### src/rtl/conv_pkg.sv
// Shared definitions for the convolution kernel scheduler: state encoding,
// width helpers and the position of the bias field in a weight-bank word.
package conv_pkg;

  typedef enum logic [2:0] {
    S_IDLE   = 3'd0,
    S_FETCH  = 3'd1,
    S_WAIT_W = 3'd2,
    S_CONV   = 3'd3,
    S_STORE  = 3'd4,
    S_DONE   = 3'd5
  } state_e;

  // Bias sits in the low bits of w_rd_data, weights above it.
  localparam int BIAS_LSB = 0;

  function automatic int weight_w(input int kw, input int kh, input int bw);
    return kw * kh * bw;
  endfunction

  function automatic int result_w(input int expand, input int rw, input int rh, input int bw);
    return 2 * expand * rw * rh * bw;
  endfunction

  function automatic int idx_w(input int n);
    return (n <= 2) ? 1 : $clog2(n);
  endfunction

endpackage

### src/rtl/conv_sched_watchdog.sv
// Cycle counter that flags when the scheduler has sat in one waiting state
// for TIMEOUT_CYC cycles. Only instantiated when CONV_SCHED_TIMEOUT_EN is defined.
module conv_sched_watchdog #(
  parameter int TIMEOUT_CYC = 64
) (
  input  logic clk_i,
  input  logic rst_i,
  input  logic clear_i,
  input  logic run_i,
  output logic expired_o
);

  localparam int CNT_W = $clog2(TIMEOUT_CYC + 1);

  logic [CNT_W-1:0] cnt_q;

  always_ff @(posedge clk_i) begin
    if (rst_i || clear_i) begin
      cnt_q <= '0;
    end else if (run_i) begin
      cnt_q <= cnt_q + 1'b1;
    end
  end

  // cnt_q is 0 in the first cycle of a state, so TIMEOUT_CYC-1 marks the last allowed cycle.
  assign expired_o = run_i && (cnt_q == CNT_W'(TIMEOUT_CYC - 1));

endmodule

### src/rtl/conv_kernel_sched.sv
// Per-kernel sequencer for the conv engine: fetch weights, run the engine, store the result.
// Optional watchdog timeout enabled by defining CONV_SCHED_TIMEOUT_EN.
module conv_kernel_sched
  import conv_pkg::*;
#(
  parameter int NUM_KERNELS = 4,
  parameter int KERNEL_W    = 2,
  parameter int KERNEL_H    = 2,
  parameter int RES_W       = 3,
  parameter int RES_H       = 3,
  parameter int BITWIDTH    = 3,
  parameter int EXPAND      = 1,
  parameter int TIMEOUT_CYC = 64,
  localparam int WEIGHT_W   = weight_w(KERNEL_W, KERNEL_H, BITWIDTH),
  localparam int RESULT_W   = result_w(EXPAND, RES_W, RES_H, BITWIDTH),
  localparam int IDX_W      = idx_w(NUM_KERNELS)
) (
  input  logic                         clk_en,
  input  logic                         rst,
  input  logic                         start,
  input  logic                         abort,
  output logic                         busy,
  output logic                         done,
  output logic                         w_rd_en,
  output logic [IDX_W-1:0]             w_rd_addr,
  input  logic                         w_rd_valid,
  input  logic [WEIGHT_W+BITWIDTH-1:0] w_rd_data,
  output logic                         conv_en,
  output logic [WEIGHT_W-1:0]          weight,
  output logic [BITWIDTH-1:0]          bias,
  input  logic                         conv_fin,
  input  logic [RESULT_W-1:0]          conv_result,
  output logic                         res_wr_en,
  output logic [IDX_W-1:0]             res_wr_addr,
  output logic [RESULT_W-1:0]          res_wr_data,
  output logic                         err,
  output state_e                       dbg_state
);

  state_e              state_q, state_d;
  logic [IDX_W-1:0]    idx_q, idx_d;
  logic                first_q, first_d;
  logic                timeout;
  logic                busy_d, done_d, w_rd_en_d, conv_en_d, res_wr_en_d, err_d;
  logic [WEIGHT_W-1:0] weight_d;
  logic [BITWIDTH-1:0] bias_d;
  logic [RESULT_W-1:0] res_data_d;

  // State register; every output is registered alongside it.
  always_ff @(posedge clk_en) begin
    if (rst) begin
      state_q     <= S_IDLE;
      idx_q       <= '0;
      first_q     <= 1'b0;
      busy        <= 1'b0;
      done        <= 1'b0;
      w_rd_en     <= 1'b0;
      w_rd_addr   <= '0;
      conv_en     <= 1'b0;
      weight      <= '0;
      bias        <= '0;
      res_wr_en   <= 1'b0;
      res_wr_addr <= '0;
      res_wr_data <= '0;
      err         <= 1'b0;
    end else begin
      state_q     <= state_d;
      idx_q       <= idx_d;
      first_q     <= first_d;
      busy        <= busy_d;
      done        <= done_d;
      w_rd_en     <= w_rd_en_d;
      w_rd_addr   <= idx_d;
      conv_en     <= conv_en_d;
      weight      <= weight_d;
      bias        <= bias_d;
      res_wr_en   <= res_wr_en_d;
      res_wr_addr <= idx_d;
      res_wr_data <= res_data_d;
      err         <= err_d;
    end
  end

  // Next-state logic; abort and timeout override every transition.
  always_comb begin
    state_d = state_q;
    idx_d   = idx_q;
    case (state_q)
      S_IDLE: begin
        if (start) begin
          state_d = S_FETCH;
          idx_d   = '0;
        end
      end
      S_FETCH:  state_d = S_WAIT_W;
      S_WAIT_W: if (w_rd_valid) state_d = S_CONV;
      S_CONV:   if (!first_q && conv_fin) state_d = S_STORE;
      S_STORE: begin
        if (idx_q == IDX_W'(NUM_KERNELS - 1)) begin
          state_d = S_DONE;
        end else begin
          state_d = S_FETCH;
          idx_d   = idx_q + 1'b1;
        end
      end
      S_DONE: begin
        state_d = S_IDLE;
        idx_d   = '0;
      end
      default: begin
        state_d = S_IDLE;
        idx_d   = '0;
      end
    endcase
    if (abort || timeout) begin
      state_d = S_IDLE;
      idx_d   = '0;
    end
  end

  // Output logic, decoded from the next state so the registers line up with it.
  always_comb begin
    busy_d      = (state_d != S_IDLE);
    done_d      = (state_d == S_DONE);
    w_rd_en_d   = (state_d == S_FETCH);
    conv_en_d   = (state_d == S_CONV);
    res_wr_en_d = (state_d == S_STORE);
    first_d     = (state_d == S_CONV) && (state_q != S_CONV);
    weight_d    = weight;
    bias_d      = bias;
    res_data_d  = res_wr_data;
    if (state_q == S_WAIT_W && state_d == S_CONV) begin
      weight_d = w_rd_data[WEIGHT_W+BITWIDTH-1:BITWIDTH];
      bias_d   = w_rd_data[BIAS_LSB +: BITWIDTH];
    end
    if (state_q == S_CONV && state_d == S_STORE) begin
      res_data_d = conv_result;
    end
    err_d = err | timeout;
  end

`ifdef CONV_SCHED_TIMEOUT_EN
  logic wd_clear, wd_run;

  assign wd_run   = (state_q == S_WAIT_W) || (state_q == S_CONV);
  assign wd_clear = (state_d != state_q) && ((state_d == S_WAIT_W) || (state_d == S_CONV));

  conv_sched_watchdog #(
    .TIMEOUT_CYC(TIMEOUT_CYC)
  ) u_watchdog (
    .clk_i    (clk_en),
    .rst_i    (rst),
    .clear_i  (wd_clear),
    .run_i    (wd_run),
    .expired_o(timeout)
  );
`else
  // No watchdog: the scheduler waits indefinitely and err stays 0.
  assign timeout = (TIMEOUT_CYC < 0);
`endif

  assign dbg_state = state_q;

endmodule

### config.mk
export PLATFORM = asap7
export DESIGN_NAME = conv_kernel_sched
export DESIGN_NICKNAME = d
export VERILOG_FILES = /design/src/rtl/conv_pkg.sv /design/src/rtl/conv_sched_watchdog.sv /design/src/rtl/conv_kernel_sched.sv
export SDC_FILE = /design/constraint.sdc
export NUM_CORES = 1
export LEC_CHECK = 0
export BUFFER_PORTS_ARGS = -buffer_cell BUFx2_ASAP7_75t_R
export CAP_MARGIN = 30
export CORE_MARGIN = 1.5
export CORE_UTILIZATION = 45
export CORNER = BC
export DETAILED_ROUTE_END_ITERATION = 10
export GPL_ROUTABILITY_DRIVEN = 0
export PLACE_DENSITY = 0.8
export RECOVER_POWER = 50
export SLEW_MARGIN = 20
export SYNTH_ARGS = -nofsm -noshare
export SYNTH_HDL_FRONTEND = slang
export SYNTH_HIERARCHICAL = 1
export SYNTH_MINIMUM_KEEP_SIZE = 0
export SYNTH_SLANG_ARGS = --single-unit
### constraint.sdc
# times in ps, capacitances in fF
create_clock -name clk_en -period 270 [get_ports clk_en]
set_input_delay 81 -clock clk_en [delete_from_list [all_inputs] [get_ports clk_en]]
set_output_delay 81 -clock clk_en [all_outputs]
set_load 1 [all_outputs]
==> out/qor.yml, run 1 <==
clk_latency_ps: 48
synthCells: 372
critPathKind: "reg -> out"
firstDrtPassIters: 2
slew_viol_final: 0
overflow: 0
cts_tree: "built"
portBuffers: 155
grt_pass1_vias: 3559
drc: 0
rsz0062_at_grt: "no"
ant_nets: 0
critPathArrivalTime_ps: 150
placedCellCount: 579
synthFlopType: "DFFHQNx1"
cts_sinks: 80
finalCriticalPeriod_ps: 230.7
max_freq_ghz: 4.335
endpoint_kind: "output pin"
synth.distinct_cells: 26
viasPerCell: 6.254
worst_slew_pin_slew_ps: 80.14
numCtsBuffers: 9
critPathLaunchType: "flop"
final_common_cell: "BUFx2"
hold_violations: 0
routedWlPerCell_um: 1.859
synth_warnings: 32
diodes: 0
num_io_pins: 157
netlist_area_um2: 48.19
drive_gt1_share_pct: 51.82
grtUsageTotal_pct: 7.469
peakVddDrop_mv: 4.524
p_per_area_mw_per_mm2: 13710
crit_path_cell_trace: "INVx8 -> BUFx2"
relSlewSlack_pct: 74.96
rows: 37
p_leak_nw: 40.06
min_period_over_period_pct: 85.44
syn_nets: 447
die-area_um2: 178.2
die_w_um: 13.35
num-nets-final: 591
area.growth.synth_to_final_pct: 29.02
clock_path_buffers: 2
ctsResizeCount: 0
cap_violations: 0
die_h_um: 13.35
seq_area_frac_synth_pct: 48.41
cts_root_buffer: "BUFx2"
ys_ff_latch: 80
status: "finished clean"
final_cell_mix: "166 x BUFx2, 83 x INVx1, 80 x DFFHQNx1"
grt_pass1_wl_um: 1743
async_flop_share_pct: 0
max_stage_delay_ps: 71
clk_pin_slew_worst_paths_ps: 30
grt_max_degree: 42
cts_setup_buffers: 0
holdCritPathClass: "in -> reg"
vias: 3721
critical_path.max_fanout: 9
fin_tns_setup_ps: 0
cts_hold_buf: 0
finalSetupViolCount: 0
crit_slowest_cell: "DFFHQNx1"
syn_avg_cell_area_um2: 0.1295
core_area_um2: 103.0
drt_iter0_markers: 71
required_ps: 189
dpl.hpwl_um: 857.9
htreeDepth: 3
start_util_pct: 46.77
drt-total-wl_um: 1106
final_cells: 595
num-fill-cells: 545
finClkSkew_ps: 4.532
[worst max-delay path: cells and delay by family (launching register included)]
family   cells  cell delay, ps
flops        1              71
buf+inv      2              29
[power breakdown]
| group | internal [mW] | switching (mW) |
|---|---|---|
| clock network | 0.186 | 0.161 |
| logic | 0.0301 | 0.0244 |
| registers | 0.449 | 0.00198 |
[routing by layer]
metal | vias up | wire length [µm] | GRT usage (%)
M7 | - | 0 | 0
M2 | 1857 | 407 | 15.73
M4 | 89 | 171 | 5.501
M1 | 1510 | - | -
M6 | 0 | 0 | 0
M3 | 263 | 437 | 12.03
M5 | 2 | 89 | 4.125
[kinds of logic after synthesis]
logic type | count (synthesis) | synth area share (%)
buffers and inverters | 115 | 12.98
and+or+nand+nor | 96 | 18.91
AOI/OAI and AO/OA | 80 | 19.61
DFF | 80 | 48.41
other | 1 | 0.09077
[cells in the mapped netlist, types with 2 or more instances]
cell type	n	area, µm²
AND3x1	2	0.1750
BUFx2	22	1.604
BUFx6f	2	0.2916
NAND2x1	56	4.899
DFFHQNx1	80	23.33
AND2x2	9	0.7873
AOI21x1	2	0.2333
OA31x2	2	0.4374
OA211x2	70	8.165
AND4x2	2	0.2333
BUFx3	6	0.5249
OR5x1	18	2.100
INVx1	83	3.630
OR2x2	2	0.1750
NOR2x1	2	0.1750
OA21x2	4	0.4082
[flip-flops by register name, summed over array words and instances, names as in the netlist]
register	count
res_wr_en	1
bias	3
first_q	1
done	1
conv_en	1
dbg_state	3
busy	1
res_wr_data	54
idx_q	2
w_rd_en	1
weight	12
[path summary, 6_finish.rpt]
path | from | to | slack [ps] | depth (start not counted)
setup / recovery | dbg_state[2] | dbg_state[2] | 39 | 2
hold / removal | rst | res_wr_en | 44 | 2
setup reg to reg | dbg_state[1] | res_wr_data[16] | 46 | 5
hold reg to reg | weight[1] | weight[1] | 53 | 2
[through the flow]
stage	setup WS [ps]	instance area, µm²	power (mW)	utilization [%]	hold WS, ps
after global routing	30.95	62.17	0.8739	60.34	40.28
after detailed placement	32.30	60.11	0.5238	58.34	51.34
after global placement	34.24	60.11	0.5232	58.34	51.33
after floorplan	64.58	48.19	0.4941	-	52.50
final	39.30	62.17	0.8526	60.34	43.72
after CTS	37.92	62.21	0.8561	60.38	41.75
[cell type report]
class | instances | area [µm²] | area share, %
Clock buffer | 14 | 1.954 | 3.143
Tie cell | 1 | 0.04374 | 0.07036
Multi-Input combinational cell | 176 | 18.55 | 29.83
Inverter | 85 | 3.835 | 6.168
Tap cell | 74 | 2.158 | 3.471
Timing Repair Buffer | 163 | 12.16 | 19.56
Clock inverter | 2 | 0.1458 | 0.2345
Sequential cell | 80 | 23.33 | 37.52
Power figures use the tool's default switching activity.
==> run 2, diff against run 1 <==
--- a/config.mk
+++ b/config.mk
@@ -7,12 +7,14 @@
 export LEC_CHECK = 0
 export BUFFER_PORTS_ARGS = -buffer_cell BUFx2_ASAP7_75t_R
 export CAP_MARGIN = 30
+export CELL_PAD_IN_SITES_DETAIL_PLACEMENT = 1
+export CELL_PAD_IN_SITES_GLOBAL_PLACEMENT = 1
 export CORE_MARGIN = 1.5
-export CORE_UTILIZATION = 45
+export CORE_UTILIZATION = 40
 export CORNER = BC
 export DETAILED_ROUTE_END_ITERATION = 10
 export GPL_ROUTABILITY_DRIVEN = 0
-export PLACE_DENSITY = 0.8
+export PLACE_DENSITY = 0.92
 export RECOVER_POWER = 50
 export SLEW_MARGIN = 20
 export SYNTH_ARGS = -nofsm -noshare
==> constraint.sdc (replaced) <==
# times in ps, capacitances in fF
create_clock -name clk_en -period 270 [get_ports clk_en]
set_input_delay 54 -clock clk_en [delete_from_list [all_inputs] [get_ports clk_en]]
set_output_delay 54 -clock clk_en [all_outputs]
set_load 1 [all_outputs]
==> out/qor.yml, run 2 (synthesis results as in run 1) <==
status: "finished clean"
critPathBufInv: 1
critPathLaunchType: "flop"
cts_root_buffer: "BUFx4"
final_common_cell: "BUFx2"
drt_iter0_markers: 97
ctsResizeCount: 0
utilization_pct: 52.00
m3_length_um: 556
firstDrtPassIters: 2
grtUsageTotal_pct: 7.531
start_util_pct: 40.70
drt-total-wl_um: 1229
m2Wirelength_um: 433
fin_tns_setup_ps: 0
numCtsBuffers: 9
htreeDepth: 3
whs_endpoint: "res_wr_en"
grt_max_degree: 73
die_w_um: 13.98
max_freq_ghz: 4.539
rr_startpoint: "dbg_state[0]"
core_area_um2: 118.4
cts_sinks: 80
area.growth.synth_to_final_pct: 27.75
overflow: 0
total_power_mw: 0.8050
required_ps: 309
dpl.hpwl_um: 941.7
clock_path_buffers: 2
clk_latency_ps: 46
slew_viol_final: 0
viasPerCell: 6.419
multi_input_area_um2: 18.57
placed_area_um2: 59.79
cts_hold_buf: 0
r2r-end: "res_wr_data[46]"
drc: 0
critPathArrivalTime_ps: 259
grt_pass1_wl_um: 1898
final_cell_mix: "156 x BUFx2, 83 x INVx1, 80 x DFFHQNx1"
grt_pass1_vias: 3790
min_period_over_period_pct: 81.60
finalCriticalPeriod_ps: 220.3
hold_violations: 0
ff_latch_area_um2: 23.33
ant_nets: 0
peakVddDrop_mv: 5.629
critPathKind: "reg -> reg"
rr_worst_depth: 5
critical_path.max_fanout: 56
drive_gt1_share_pct: 51.74
fin_area_um2: 61.56
portBuffers: 155
num-nets-final: 586
max_stage_delay_ps: 55
dr_wl_m4_um: 148
clk_pin_slew_worst_paths_ps: 18
worst_slew_pin_slew_ps: 117.8
path_delay_family: "simple AND/OR/NAND/NOR gates"
crit_slowest_cell: "DFFHQNx1"
vias: 3826
rows: 40
die-area_um2: 195.3
rsz0062_at_grt: "no"
hold_depth: 2
die_h_um: 13.98
cap_violations: 0
p_leak_nw: 39.04
finalSetupViolCount: 0
diodes: 0
min_from: "rst"
top_regs: "res_wr_data x54, weight x12"
cts_setup_buffers: 0
holdCritPathClass: "in -> reg"
relSlewSlack_pct: 63.20
finClkSkew_ps: 2.387
num_io_pins: 157
endpoint_kind: "flop"
routedWlPerCell_um: 2.062
regMostFlops: "res_wr_data"
crit_path_cell_trace: "OR2x2 -> OR4x2 -> BUFx6f -> NAND2x1 -> OA211x2"
num-fill-cells: 861
p_per_area_mw_per_mm2: 13080
cts_tree: "built"
ff2ff_setup_slack_ps: 50
largest_register_ffs: 54
-- run 2: cell types whose count changed in the layout (fill, tap and decap cells not counted) --
cell,before,now
BUFx2,166,156
BUFx24,2,0
BUFx3,4,1
BUFx4,0,9
BUFx4f,1,4
BUFx6f,3,2
INVx3,2,1
OR4x1,2,0
OR4x2,0,2
-- run 2: worst max path at each step --
stage | to | start | slack [ps] | cells past startpoint
5_1_grt | res_wr_data[49] | dbg_state[0] | 50 | 5
6_report | res_wr_data[46] | dbg_state[0] | 50 | 5
4_1_cts | busy | dbg_state[2] | 64 | 5
3_3_place_gp | busy | abort | 47 | 5
2_1_floorplan | res_wr_data[17] | dbg_state[0] | 83 | 6
3_5_place_dp | busy | abort | 46 | 5
-- run 2: report_power, final --
group	total (mW)	switching (mW)	internal (mW)
combinational	0.0544	0.0248	0.0295
sequential	0.452	0.00205	0.450
clock	0.298	0.152	0.146
total	0.805	0.179	0.626
-- run 2: stage by stage --
step / hold WS, ps / std cells / worst slack, ps
global placement: 51.41 / 580 / 47.48
detailed placement: 51.56 / 580 / 46.19
floorplan: 50.01 / 372 / 82.70
CTS: 17.61 / 596 / 64.23
global route: 16.56 / 596 / 50.24
finish: 19.45 / 596 / 49.68
-- run 2: final cells by class --
type	count	area share, %
Timing Repair Buffer	158	18.97
Inverter	85	6.229
Sequential cell	80	37.90
Clock inverter	1	0.1184
Tie cell	1	0.07106
Multi-Input combinational cell	176	30.18
Clock buffer	15	2.748
Tap cell	80	3.790
-- run 2: routing by layer --
metal | vias up | global-route usage [%] | part of all wire [%]
M3 | 263 | 14.42 | 45
M2 | 1956 | 13.90 | 35
M7 | - | 0 | 0
M4 | 107 | 4.795 | 12
M5 | 0 | 4.030 | 7.4
M6 | 0 | 0 | 0
M1 | 1500 | - | -
-- run 2: worst reg2reg max path, delay by kind of cell, from the launching register on --
| family | cells | stage delay, ps |
|---|---|---|
| flip-flops | 1 | 55 |
| AO/OA/AOI/OAI | 1 | 22 |
| buffers and inverters | 1 | 22 |
| AND/OR/NAND/NOR | 3 | 113 |
